==> src/rtl/bcd_seq_pkg.sv <==
// Shared types and constants for the sequenced binary-to-BCD converter.
// Holds the FSM state encoding, default geometry and the per-digit correction helper.
package bcd_seq_pkg;

    localparam int BCD_IN_W   = 11;
    localparam int BCD_DIGITS = 4;
    localparam int BCD_CNT_W  = $clog2(BCD_IN_W + 1);

    typedef enum logic [1:0] {
        IDLE  = 2'd0,
        SHIFT = 2'd1,
        DONE  = 2'd2
    } state_t;

    // Double-dabble digit correction: a digit of 5..9 would exceed 9 after doubling.
    function automatic logic [3:0] dabble_fix(input logic [3:0] d);
        logic [3:0] r;
        if (d >= 4'd5) begin
            r = d + 4'd3;
        end else begin
            r = d;
        end
        return r;
    endfunction

endpackage

==> src/rtl/bcd_add3.sv <==
// Combinational add-3 correction for one BCD digit (no carry to neighbours).
module bcd_add3
    import bcd_seq_pkg::*;
(
    input  logic [3:0] din,
    output logic [3:0] dout
);

    // Per-digit correction applied before each shift.
    always_comb begin
        dout = dabble_fix(din);
    end

endmodule

==> src/rtl/bcd_seq_ctrl.sv <==
// Sequenced binary-to-BCD controller: one double-dabble step per clock, start/ready in, done pulse out.
// Optional leading-zero blanking output enabled by defining BCD_SEQ_BLANK_EN.
module bcd_seq_ctrl
    import bcd_seq_pkg::*;
#(
    parameter int IN_W   = BCD_IN_W,
    parameter int DIGITS = BCD_DIGITS
) (
    input  logic                  clk,
    input  logic                  reset,
    input  logic                  start,
    input  logic [IN_W-1:0]       bin,
    output logic                  ready,
    output logic                  done,
    output logic [4*DIGITS-1:0]   bcd
`ifdef BCD_SEQ_BLANK_EN
    ,
    output logic [DIGITS-1:0]     blank
`endif
);

    localparam int BW    = 4 * DIGITS;
    localparam int CNT_W = $clog2(IN_W + 1);

    state_t             state_r;
    logic [IN_W-1:0]    op_r;
    logic [BW-1:0]      work_r;
    logic [CNT_W-1:0]   cnt_r;
    logic [BW-1:0]      fix_s;
    logic [BW-1:0]      work_shift_s;

    for (genvar g = 0; g < DIGITS; g++) begin : g_digit
        bcd_add3 u_add3 (
            .din  (work_r[4*g +: 4]),
            .dout (fix_s[4*g +: 4])
        );
    end

    // Corrected working value shifted left, pulling in the operand MSB.
    always_comb begin
        work_shift_s = {fix_s[BW-2:0], op_r[IN_W-1]};
    end

`ifdef BCD_SEQ_BLANK_EN
    logic [DIGITS-1:0] blank_next_s;
    logic              zero_above_s;

    // Digit i blanks only when it and every more significant digit are zero; digit 0 always shows.
    always_comb begin
        blank_next_s = {DIGITS{1'b0}};
        zero_above_s = 1'b1;
        for (int i = DIGITS - 1; i >= 1; i--) begin
            zero_above_s    = zero_above_s & (work_shift_s[4*i +: 4] == 4'd0);
            blank_next_s[i] = zero_above_s;
        end
    end
`endif

    // Control FSM with registered handshake and result outputs.
    always_ff @(posedge clk) begin
        if (reset) begin
            state_r <= IDLE;
            op_r    <= {IN_W{1'b0}};
            work_r  <= {BW{1'b0}};
            cnt_r   <= {CNT_W{1'b0}};
            ready   <= 1'b1;
            done    <= 1'b0;
            bcd     <= {BW{1'b0}};
`ifdef BCD_SEQ_BLANK_EN
            blank   <= {{(DIGITS-1){1'b1}}, 1'b0};
`endif
        end else begin
            case (state_r)
                IDLE: begin
                    done <= 1'b0;
                    if (start) begin
                        op_r    <= bin;
                        work_r  <= {BW{1'b0}};
                        cnt_r   <= CNT_W'(IN_W);
                        ready   <= 1'b0;
                        state_r <= SHIFT;
                    end else begin
                        ready   <= 1'b1;
                    end
                end
                SHIFT: begin
                    op_r   <= {op_r[IN_W-2:0], 1'b0};
                    work_r <= work_shift_s;
                    cnt_r  <= cnt_r - CNT_W'(1);
                    // The last step's result is published straight into the output register.
                    if (cnt_r == CNT_W'(1)) begin
                        bcd     <= work_shift_s;
`ifdef BCD_SEQ_BLANK_EN
                        blank   <= blank_next_s;
`endif
                        done    <= 1'b1;
                        state_r <= DONE;
                    end else begin
                        done    <= 1'b0;
                    end
                end
                DONE: begin
                    done    <= 1'b0;
                    ready   <= 1'b1;
                    state_r <= IDLE;
                end
                default: begin
                    done    <= 1'b0;
                    ready   <= 1'b1;
                    state_r <= IDLE;
                end
            endcase
        end
    end

endmodule

==> config.mk <==
export PLATFORM = asap7
export DESIGN_NAME = bcd_seq_ctrl
export DESIGN_NICKNAME = d
export VERILOG_FILES = /design/src/rtl/bcd_seq_pkg.sv /design/src/rtl/bcd_add3.sv /design/src/rtl/bcd_seq_ctrl.sv
export SDC_FILE = /design/constraint.sdc
export NUM_CORES = 1
export LEC_CHECK = 0
export ABC_CLOCK_PERIOD_IN_PS = 440
export BUFFER_PORTS_ARGS = -buffer_cell BUFx2_ASAP7_75t_R
export CORE_MARGIN = 1
export CORE_UTILIZATION = 35
export CORNER = BC
export CTS_BUF_LIST = BUFx16f_ASAP7_75t_R
export CTS_CLUSTER_DIAMETER = 40
export DETAILED_ROUTE_END_ITERATION = 8
export GPL_ROUTABILITY_DRIVEN = 0
export SKIP_LAST_GASP = 1
export SLEW_MARGIN = 20
export SYNTH_ARGS = -nofsm -noshare
export SYNTH_HDL_FRONTEND = slang
export SYNTH_SLANG_ARGS = --single-unit
==> constraint.sdc <==
# times in ps, capacitances in fF
create_clock -name clk -period 440 [get_ports clk]
set_input_delay 22 -clock clk [delete_from_list [all_inputs] [get_ports clk]]
set_output_delay 22 -clock clk [all_outputs]
set_load 5 [all_outputs]
==> metrics.md, run 1 <==
| Metric | Value |
|---|---|
| CTS Sinks | `51` |
| CP required | `459 ps` |
| Avg Cell Area, Syn | `0.139 um^2` |
| Detailed-route wire length per cell | `1.74 um` |
| Synth top area share | `40.6%` |
| RSZ-0062 raised after global routing | `false` |
| Synth async-reset ratio | `0%` |
| Area growth syn-to-layout | `11.9%` |
| Top cells by area, synth | `DFFHQNx1 41%, AOI211x1 7.2%, OA211x2 6.7%, OAI22x1 5.6%, AO21x1 4.8%` |
| Count leader, synth | `DFFHQNx1` |
| Core box area | `101 um^2` |
| Post-detail-place hpwl | `408 um` |
| First-pass GRT wire length | `1020 um` |
| Chip width | `12.2 um` |
| F_max | `4.19 GHz` |
| Vias in the first global route | `2188` |
| # rows | `37` |
| Number of setup buffers added after CTS | `0` |
| DR iter-0 viols | `99` |
| Status | `finished clean` |
| Final Net Count | `294` |
| Hold Crit Class | `input pin to flip-flop` |
| CP arrival | `258 ps` |
| GR Overflow Total | `0` |
| Synthesized area | `36.6 um^2` |
| Synth unique cells | `26` |
| Wire length on M3 | `288 um` |
| Post-synthesis register bit count | `51` |
| Worst-path fanout max | `15` |
| Synth warn | `1` |
| Die height | `12.2 um` |
| Design Power | `0.425 mW` |
| Most frequent cells after synthesis | `51 x DFFHQNx1, 28 x INVx1, 21 x OA211x2, 20 x AO21x1, 19 x NAND2x1` |
| Clk buf depth | `2` |
| Inserted Clock Buffers | `5` |
| CTS hold repair buffers | `0` |
| Pwr/cell area | `10400 mW/mm^2` |
| Cts repair resizes | `0` |
| Peak VDD IR | `5.03 mV` |
| Primary FF master, synth | `DFFHQNx1` |
| Post-route clock period utilization | `54.3%` |
| WP buf/inv | `1` |
| CTS clk-pin slew, worst paths | `10 ps` |
| Post-route setup TNS | `0 ps` |
| Routed Antenna Nets | `0` |
| Max-cap violation count | `0` |
| Diode count | `0` |
| Number of I/O pins | `32` |
| Total GRT Usage | `5.13%` |
| CP max stage delay | `91 ps` |
| Setup crit end kind | `flip-flop` |
| Max-slew violations | `0` |
| Worst skew pair latency | `33 ps` |
| Drt pass-1 iters | `3` |
| CTS tree | `built` |
| Kind of cell adding the most delay to the critical path | `flip-flops` |
| Critical Path Start Type | `flip-flop` |
| Max H-tree Level | `2` |
| Hold WS | `16.5 ps` |
| Largest net degree at the start of global routing | `37` |
| DR DRC count | `0` |
| Full die area | `150 um^2` |
| Routed WL | `619 um` |
| Vias per inst | `6.48` |
| Slew HR | `56.8%` |
| Final hold vios | `0` |
| Slowest cell on the critical path | `DFFHQNx1` |
| Leak | `23.1 nW` |
| Mapped Cells | `264` |
| Critical path class | `flip-flop to flip-flop` |
| Syn_nets | `278` |
| Root Driver | `BUFx16f` |
| Wl on M2 | `273 um` |
| Via count | `2300` |
| Dominant cell type by area after synthesis | `DFFHQNx1` |
| Port Buffer Count | `31` |
| Share of cells above drive strength 1 | `32.0%` |
| Min Tclk post-route | `239 ps` |
| M4 wire length | `44 um` |
| Final setup violation count | `0` |
| Worst Tran Pin Value | `138 ps` |
| Cells along the critical path | `INVx3 -> OAI21x1 -> NAND2x2 -> OAI22x1` |
| Initial Utilization | `36.1%` |
| Seq/Total Area, Yosys | `40.6%` |
| Clk_skew | `2.77 ps` |
worst paths after layout:
path	slack [ps]	startpoint	end	cells after the start
max	201	state_r[0]$_SDFFE_PP0P_	work_r[14]$_SDFFE_PP0P_	4
min	16	bin[0]	op_r[0]$_SDFFE_PP0P_	3
max reg2reg	201	state_r[0]$_SDFFE_PP0P_	work_r[14]$_SDFFE_PP0P_	4
min reg2reg	40	op_r[6]$_SDFFE_PP0P_	op_r[6]$_SDFFE_PP0P_	1
metrics by stage:
stage / cell area, um^2 / setup slack (ps) / std cells / util, %
2_1_floorplan: 36.6 / 281 / 264 / -
3_3_place_gp: 39.2 / 205 / 347 / 38.7
3_5_place_dp: 39.2 / 203 / 347 / 38.7
4_1_cts: 41.0 / 201 / 355 / 40.4
5_1_grt: 41.0 / 193 / 355 / 40.4
6_report: 41.0 / 201 / 355 / 40.4
final cells by class:
type	instances	area, um^2
multi-input combinational	162	18.6
clock inverter	3	0.160
tap	74	2.16
sequential	51	14.9
fill	482	60.4
inverter	29	1.30
clock buffer	5	1.60
timing repair buffer	31	2.26
per-layer routing:
layer | vias to the layer above | track usage, % | share of wire (%)
M1 | 946 | - | -
M2 | 1252 | 12.2 | 44
M3 | 87 | 9.74 | 47
M4 | 15 | 2.06 | 7.1
M5 | 0 | 1.11 | 1.9
M6 | 0 | 0 | 0
M7 | - | 0 | 0
tightest hold or removal path: stages:
cell    delay (ps)
BUFx2           11
AND4x1          11
OA21x2          16
layout by cell type, fill, tap and decap left out:
cell type	count
OA21x2	8
NAND3x1	4
OR3x1	8
INVx1	29
OA211x2	21
AOI21x1	9
OAI22x1	14
INVx2	2
AND2x2	7
DFFHQNx1	51
NAND2x1	19
OR2x2	8
XNOR2x2	4
AOI221x1	2
NOR2x1	3
AND3x2	1
AO21x1	20
BUFx16f	5
NOR2x2	1
BUFx2	31
AND3x1	3
AOI211x1	15
AND4x1	1
OAI21x1	13
INVx3	1
NAND2x2	1
state kept, by name, indices dropped and copies added, names as in the netlist:
name / cells
bcd: 16
work_r: 16
op_r: 11
cnt_r: 4
state_r: 2
done: 1
ready: 1
cell families after synthesis:
logic type | Yosys count | synth area share [%]
flops | 51 | 40.6
simple gates | 56 | 14.6
compound gates | 102 | 34.5
xor+xnor | 4 | 1.75
buf+inv | 51 | 8.56
where the power goes:
part,internal (mW),switching (mW)
combinational,0.0230,0.0323
sequential,0.188,0.00967
clock,0.106,0.0668
total,0.317,0.109
(Power assumes the default switching activity.)
==> run 2, diff against run 1 <==
ABC_CLOCK_PERIOD_IN_PS = 240   (was 440)
clock period = 240 ps   (was 440 ps; I/O delays follow)
==> run 2 against run 1 <==
- maximum frequency is 29% higher
- largest power group unchanged
- design area is 1.8% higher
- clock-buffer cell count is 1 higher
- cell count is 1.1% higher
- combinational power is 93% higher
==> metrics.md, run 2 (same netlist as run 1, synthesis figures left out) <==
| Metric | Value |
|---|---|
| First-pass GRT wire length | `1030 um (was 1020 um)` |
| Setup crit end kind | `flip-flop (unchanged)` |
| Routed Antenna Nets | `0 (unchanged)` |
| FF+latch area | `14.9 um^2 (unchanged)` |
| Total GRT Usage | `5.19% (was 5.13%)` |
| Cells along the critical path | `NOR2x2 -> AND3x2 -> OA211x2 -> AOI211x1 (was INVx3 -> OAI21x1 -> NAND2x2 -> OAI22x1)` |
| Min Tclk post-route | `186 ps (was 239 ps)` |
| CP required | `259 ps (was 459 ps)` |
| Clock network fraction of design power | `43.2% (was 40.5%)` |
| Worst r2r src | `cnt_r[0]$_SDFFE_PP0P_ (was state_r[0]$_SDFFE_PP0P_)` |
| Clk buf depth | `2 (unchanged)` |
| F_max | `5.39 GHz (was 4.19 GHz)` |
| Design area | `41.7 um^2 (was 41.0 um^2)` |
| Hold Crit Class | `input pin to flip-flop (unchanged)` |
| Critical Path Start Type | `flip-flop (unchanged)` |
| Root Driver | `BUFx16f (unchanged)` |
| DR iter-0 viols | `46 (was 99)` |
| Routed WL | `612 um (was 619 um)` |
| Critical path class | `flip-flop to flip-flop (unchanged)` |
| Status | `finished clean (unchanged)` |
| CTS tree | `built (unchanged)` |
| Share of cells above drive strength 1 | `33.3% (was 32.0%)` |
| Worst Hold Depth | `3 (unchanged)` |
| Most common cell after layout, fill and taps aside | `DFFHQNx1 (unchanged)` |
| Post-route clock period utilization | `77.4% (was 54.3%)` |
| Part of the power in registers | `43.7% (was 46.5%)` |
| Initial Utilization | `36.1% (unchanged)` |
| # rows | `37 (unchanged)` |
| Kind of cell adding the most delay to the critical path | `flip-flops (unchanged)` |
| Final hold vios | `0 (unchanged)` |
| Cell Int Power | `0.618 mW (was 0.317 mW)` |
| DR DRC count | `0 (unchanged)` |
| Psw | `0.203 mW (was 0.109 mW)` |
| Final setup violation count | `0 (unchanged)` |
| Logic pwr share | `13.1% (was 13.0%)` |
| Largest net degree at the start of global routing | `23 (was 37)` |
| CTS Sinks | `51 (unchanged)` |
| Slowest cell on the critical path | `DFFHQNx1 (unchanged)` |
| CP arrival | `205 ps (was 258 ps)` |
| Pwr/cell area | `19700 mW/mm^2 (was 10400 mW/mm^2)` |
| Via count | `2284 (was 2300)` |
| Core box area | `101 um^2 (unchanged)` |
| Worst skew pair latency | `32 ps (was 33 ps)` |
| Worst Tran Pin Value | `85.8 ps (was 138 ps)` |
| Drt pass-1 iters | `3 (unchanged)` |
| Inserted Clock Buffers | `5 (unchanged)` |
| Max-slew violations | `0 (unchanged)` |
| Worst hold start | `bin[0] (unchanged)` |
| Chip width | `12.2 um (unchanged)` |
| Max H-tree Level | `2 (unchanged)` |
| RR Endpoint | `bcd[7]$_SDFFE_PP0P_ (was work_r[14]$_SDFFE_PP0P_)` |
| Peak VDD IR | `6.52 mV (was 5.03 mV)` |
| Number of I/O pins | `32 (unchanged)` |
| Vias in the first global route | `2225 (was 2188)` |
| Largest registers | `bcd: 16 flops, work_r: 16 flops, op_r: 11 flops (unchanged)` |
| CP max stage delay | `56 ps (was 91 ps)` |
| Die height | `12.2 um (unchanged)` |
| Commonest non-fill, non-tap cells in the layout | `51 x DFFHQNx1, 31 x BUFx2, 28 x INVx1 (was 51 x DFFHQNx1, 31 x BUFx2, 29 x INVx1)` |
| Worst R2R Setup Slack | `54 ps (was 201 ps)` |
| Area growth syn-to-layout | `13.8% (was 11.9%)` |
| Full die area | `150 um^2 (unchanged)` |
| GR Overflow Total | `0 (unchanged)` |
| Max-cap violation count | `0 (unchanged)` |
| Post-route setup TNS | `0 ps (unchanged)` |
| CTS clk-pin slew, worst paths | `9 ps (was 10 ps)` |
| Worst Reg2Reg Path Length in Cells | `4 (unchanged)` |
| Clk_skew | `2.06 ps (was 2.77 ps)` |
| Leak | `23.9 nW (was 23.1 nW)` |
| RSZ-0062 raised after global routing | `false (unchanged)` |
| Placed cell areas | `39.7 um^2 (was 39.2 um^2)` |
| Post-detail-place hpwl | `420 um (was 408 um)` |
| Port Buffer Count | `31 (unchanged)` |
| Final Net Count | `299 (was 294)` |
| WP buf/inv | `0 (was 1)` |
| Switching Share | `24.7% (was 25.6%)` |
| Diode count | `0 (unchanged)` |
| Fillers | `501 (was 482)` |
| Cts repair resizes | `0 (unchanged)` |
| Vias per inst | `6.36 (was 6.48)` |
| Detailed-route wire length per cell | `1.70 um (was 1.74 um)` |
| Area of the multi-input gates | `18.6 um^2 (unchanged)` |
| Number of setup buffers added after CTS | `0 (unchanged)` |
| CTS hold repair buffers | `0 (unchanged)` |
| Slew HR | `73.2% (was 56.8%)` |
| Worst-path fanout max | `22 (was 15)` |
| WHS Endpoint | `op_r[0]$_SDFFE_PP0P_ (unchanged)` |
## run 2: changes by cell type in the layout (fill, tap and decap cells not counted), sizes merged
cell  delta
BUF      +6
INV      -2
## run 2: tightest hold or removal path: cells and delay by family
kind                   cells  cell delay, ps
buffers and inverters      1              10
AOI/OAI and AO/OA          1              16
and+or+nand+nor            1              11
## run 2: worst max-delay path by stage
stage / depth (start not counted) / startpoint / to / slack [ps]
6_report: 4 / cnt_r[0]$_SDFFE_PP0P_ / bcd[7]$_SDFFE_PP0P_ / 54
5_1_grt: 4 / cnt_r[0]$_SDFFE_PP0P_ / bcd[15]$_SDFFE_PP0P_ / 44
4_1_cts: 4 / cnt_r[0]$_SDFFE_PP0P_ / bcd[7]$_SDFFE_PP0P_ / 54
3_5_place_dp: 4 / cnt_r[0]$_SDFFE_PP0P_ / bcd[7]$_SDFFE_PP0P_ / 58
3_3_place_gp: 4 / cnt_r[0]$_SDFFE_PP0P_ / bcd[7]$_SDFFE_PP0P_ / 61
2_1_floorplan: 4 / cnt_r[1]$_SDFFE_PP0P_ / bcd[0]$_SDFFE_PP0P_ / 81
## run 2: area by class of cell
| type | count | area share (%) |
|---|---|---|
| Multi-Input combinational cell | 162 | 44.7 |
| Inverter | 29 | 3.11 |
| Clock buffer | 6 | 4.61 |
| Clock inverter | 1 | 0.175 |
| Sequential cell | 51 | 35.7 |
| Tap cell | 74 | 5.17 |
| Timing Repair Buffer | 36 | 6.61 |
## run 2: power by group through the flow
stage | registers (mW) | clock network, mW | logic (mW)
floorplan | 0.364 | 0 | 0.0974
global placement | 0.368 | 0 | 0.108
detailed placement | 0.368 | 0 | 0.108
CTS | 0.360 | 0.359 | 0.109
global route | 0.360 | 0.367 | 0.113
finish | 0.359 | 0.355 | 0.107
## run 2: per-stage QoR
stage / util [%] / power (mW) / cells / setup WS, ps / hold WS (ps)
floorplan: - / 0.461 / 264 / 80.6 / 27.9
global placement: 39.2 / 0.476 / 352 / 61.0 / 39.5
detailed placement: 39.2 / 0.476 / 352 / 58.1 / 39.3
CTS: 41.1 / 0.828 / 359 / 54.4 / 5.54
global route: 41.1 / 0.840 / 359 / 43.8 / 5.55
finish: 41.1 / 0.822 / 359 / 54.3 / 6.46
## run 2: per-layer routing
| metal | vias to the layer above | routed length [um] | track usage [%] |
|---|---|---|---|
| M1 | 955 | - | - |
| M2 | 1228 | 269 | 12.0 |
| M3 | 85 | 281 | 9.98 |
| M4 | 16 | 48 | 2.11 |
| M5 | 0 | 12 | 1.22 |
| M6 | 0 | 0 | 0 |
| M7 | - | 0 | 0 |
==> run 3, diff against run 2 <==
ABC_AREA = 1   (was not set)
ABC_CLOCK_PERIOD_IN_PS = 186   (was 240)
clock period = 186 ps   (was 240 ps; I/O delays follow)
==> run 3 against run 2 <==
- worst setup slack worse by 30 ps
- critical path depth up 3
- sequential share of layout area decreased by 5.0 points
- global-route usage hardly changed
- highest routed layer unchanged
- power grew 25%
- routed wire length up 7.2%
- non-clock buffer count up 16
- synthesized cell count grew 30%
- clock-buffer cell count shrank 1
- flip-flop and latch count unchanged
- clock power grew 12%
==> metrics.md, run 3 <==
| Metric | Value |
|---|---|
| CP max stage delay | `45 ps (was 56 ps)` |
| Worst Reg2Reg Path Length in Cells | `7 (was 4)` |
| F_max | `6.17 GHz (was 5.39 GHz)` |
| WP buf/inv | `2 (was 0)` |
| Syn_nets | `358 (was 278)` |
| Worst r2r src | `cnt_r[0]$_SDFFE_PP0P_ (unchanged)` |
| Finished Layout Cells | `456 (was 359)` |
| CTS tree | `built (unchanged)` |
| Largest net degree at the start of global routing | `30 (was 23)` |
| Number of I/O pins | `32 (unchanged)` |
| Mapped Cells | `344 (was 264)` |
| Avg Cell Area, Syn | `0.124 um^2 (was 0.139 um^2)` |
| Worst R2R Setup Slack | `24 ps (was 54 ps)` |
| Kind of cell adding the most delay to the critical path | `simple AND/OR/NAND/NOR gates (was flip-flops)` |
| Count leader, synth | `AOI21x1 (was DFFHQNx1)` |
| Die height | `13.1 um (was 12.2 um)` |
| Worst-path fanout max | `16 (was 22)` |
| Full die area | `170 um^2 (was 150 um^2)` |
| Vias in the first global route | `2694 (was 2225)` |
| Final Net Count | `391 (was 299)` |
| First-pass GRT wire length | `1160 um (was 1030 um)` |
| Setup WS post-layout | `24.1 ps (was 54.3 ps)` |
| Dominant cell type by area after synthesis | `DFFHQNx1 (unchanged)` |
| # rows | `40 (was 37)` |
| Clk buf depth | `2 (unchanged)` |
| Clk_skew | `2.22 ps (was 2.06 ps)` |
| Synth warn | `1 (unchanged)` |
| Crit path top cell by count | `NAND2x2` |
| Core box area | `119 um^2 (was 101 um^2)` |
| Hold Crit Class | `input pin to flip-flop (unchanged)` |
| Share of cells above drive strength 1 | `27.9% (was 33.3%)` |
| Cts repair resizes | `0 (unchanged)` |
| Leak | `29.3 nW (was 23.9 nW)` |
| CTS hold repair buffers | `0 (unchanged)` |
| Primary FF master, synth | `DFFHQNx1 (unchanged)` |
| Chip width | `13.1 um (was 12.2 um)` |
| Inserted Clock Buffers | `5 (unchanged)` |
| Routed WL | `656 um (was 612 um)` |
| DR DRC count | `0 (unchanged)` |
| Synth unique cells | `22 (was 26)` |
| Post-detail-place hpwl | `489 um (was 420 um)` |
| Synthesized area | `42.8 um^2 (was 36.6 um^2)` |
| Via count | `2651 (was 2284)` |
| Status | `finished clean (unchanged)` |
| Detailed-route wire length per cell | `1.44 um (was 1.70 um)` |
| Synth top area share | `34.8% (was 40.6%)` |
| CTS clk-pin slew, worst paths | `9 ps (about the same)` |
| Largest registers | `bcd: 16 flops, work_r: 16 flops, op_r: 11 flops (unchanged)` |
| CTS Sinks | `51 (unchanged)` |
| Dpl ws | `21.7 ps (was 58.1 ps)` |
| Pwr/cell area | `21200 mW/mm^2 (was 19700 mW/mm^2)` |
| Slowest cell on the critical path | `DFFHQNx1 (unchanged)` |
| Root Driver | `BUFx16f (unchanged)` |
| Top cells by area, synth | `DFFHQNx1 35%, AOI21x1 14%, OA21x2 6.4%, AO21x1 5.9%, NAND2x1 5.7% (was DFFHQNx1 41%, AOI211x1 7.2%, OA211x2 6.7%, OAI22x1 5.6%, AO21x1 4.8%)` |
| Worst Hold Depth | `3 (unchanged)` |
| Critical path class | `flip-flop to flip-flop (unchanged)` |
| Min Tclk post-route | `162 ps (was 186 ps)` |
| Area growth syn-to-layout | `13.3% (was 13.8%)` |
| Peak VDD IR | `8.28 mV (was 6.52 mV)` |
| Critical Path Start Type | `flip-flop (unchanged)` |
| Most frequent cells after synthesis | `52 x AOI21x1, 51 x DFFHQNx1, 50 x INVx1, 29 x AO21x1 (was 51 x DFFHQNx1, 28 x INVx1, 21 x OA211x2, 20 x AO21x1, 19 x NAND2x1)` |
| Seq/Total Area, Yosys | `34.8% (was 40.6%)` |
| Cells along the critical path | `INVx3 -> NAND2x2 -> NOR2x2 -> NAND2x2 -> BUFx3 -> NOR3x1 -> NOR2x1 (was NOR2x2 -> AND3x2 -> OA211x2 -> AOI211x1)` |
| RR Endpoint | `bcd[10]$_SDFFE_PP0P_ (was bcd[7]$_SDFFE_PP0P_)` |
| GR Overflow Total | `0 (unchanged)` |
| Final hold vios | `0 (unchanged)` |
| Number of setup buffers added after CTS | `0 (unchanged)` |
| Post-route setup TNS | `0 ps (unchanged)` |
| Port Buffer Count | `31 (unchanged)` |
| RSZ-0062 raised after global routing | `false (unchanged)` |
| Post-synthesis register bit count | `51 (unchanged)` |
| WHS Endpoint | `op_r[2]$_SDFFE_PP0P_ (was op_r[0]$_SDFFE_PP0P_)` |
| Max H-tree Level | `2 (unchanged)` |
| Final setup violation count | `0 (unchanged)` |
| Vias per inst | `5.81 (was 6.36)` |
| Max-cap violation count | `0 (unchanged)` |
| CP required | `208 ps (was 259 ps)` |
| Diode count | `0 (unchanged)` |
| Worst skew pair latency | `32 ps (about the same)` |
| Max-slew violations | `0 (unchanged)` |
| Routed Antenna Nets | `0 (unchanged)` |
| Slew HR | `75.3% (was 73.2%)` |
| Commonest non-fill, non-tap cells in the layout | `52 x AOI21x1, 51 x INVx1, 51 x DFFHQNx1 (was 51 x DFFHQNx1, 31 x BUFx2, 28 x INVx1)` |
| Setup crit end kind | `flip-flop (unchanged)` |
| CP arrival | `184 ps (was 205 ps)` |
| Worst hold start | `bin[2] (was bin[0])` |
| Initial Utilization | `36.0% (was 36.1%)` |
| Inst Count DP | `450 (was 352)` |
| Drt pass-1 iters | `2 (was 3)` |
| DR iter-0 viols | `36 (was 46)` |
| Synth async-reset ratio | `0% (unchanged)` |
| Total GRT Usage | `5.19% (about the same)` |
| Worst Tran Pin Value | `78.9 ps (was 85.8 ps)` |
| Most common cell after layout, fill and taps aside | `AOI21x1 (was DFFHQNx1)` |
| Post-route clock period utilization | `87.1% (was 77.4%)` |
-- run 3: cell count changes in the layout (fill, tap and decap cells not counted), moves of 9 or more --
cell / change
AO21x1: +9
AOI211x1: -15
AOI21x1: +43
BUFx3: +15
INVx1: +23
NAND2x1: +9
NOR2x1: +25
NOR3x1: +10
OA211x2: -21
OA21x2: +19
OAI22x1: -14
-- run 3: worst reg2reg max path: stages, from the launching register on --
cell      delay, ps
DFFHQNx1         45
INVx3            14
NAND2x2          12
NOR2x2           11
NAND2x2           9
BUFx3            26
NOR3x1           26
NOR2x1            9
-- run 3: final cells by class --
| class | count | area [um^2] |
|---|---|---|
| Timing Repair Buffer | 52 | 4.21 |
| Inverter | 55 | 2.52 |
| Tap cell | 80 | 2.33 |
| Sequential cell | 51 | 14.9 |
| Clock inverter | 1 | 0.0437 |
| Multi-Input combinational cell | 212 | 22.9 |
| Fill cell | 622 | 70.5 |
| Clock buffer | 5 | 1.60 |
-- run 3: worst max path at each step --
stage,from,cells past startpoint,slack [ps],end
final,cnt_r[0]$_SDFFE_PP0P_,7,24,bcd[10]$_SDFFE_PP0P_
after global routing,cnt_r[0]$_SDFFE_PP0P_,7,17,bcd[10]$_SDFFE_PP0P_
after CTS,cnt_r[0]$_SDFFE_PP0P_,7,24,bcd[10]$_SDFFE_PP0P_
after detailed placement,cnt_r[0]$_SDFFE_PP0P_,7,22,bcd[4]$_SDFFE_PP0P_
after global placement,cnt_r[0]$_SDFFE_PP0P_,7,24,bcd[4]$_SDFFE_PP0P_
after floorplan,cnt_r[1]$_SDFFE_PP0P_,6,32,bcd[4]$_SDFFE_PP0P_
-- run 3: routing by layer --
layer  up-vias  global-route usage, %  wire length [um]  part of all wire [%]
M7           -                      0                 0                     0
M6           0                      0                 0                     0
M5           0                   1.97                22                   3.4
M4          22                   1.55                35                   5.3
M3          63                   9.94               305                    46
M2        1416                   12.0               292                    45
M1        1150                      -                 -                     -
-- run 3: per-stage QoR --
step	instance area (um^2)	total power [mW]	hold WS, ps	utilization, %
after detailed placement	46.8	0.644	35.9	39.4
after CTS	48.5	1.04	0.873	40.8
after global placement	46.8	0.643	35.5	39.4
after floorplan	42.8	0.618	24.3	-
final	48.5	1.03	2.65	40.8
after global routing	48.5	1.06	2.41	40.8
-- run 3: cell families after synthesis --
group                     synth area share [%]
buffers and inverters                     11.7
and+or+nand+nor                           18.9
DFF                                       34.8
xor gates and xnor gates                  3.07
AOI/OAI and AO/OA                         31.5
-- run 3: power breakdown --
| group | switching [mW] | internal (mW) |
|---|---|---|
| Clock | 0.151 | 0.246 |
| Sequential | 0.0170 | 0.447 |
| Combinational | 0.0963 | 0.0721 |
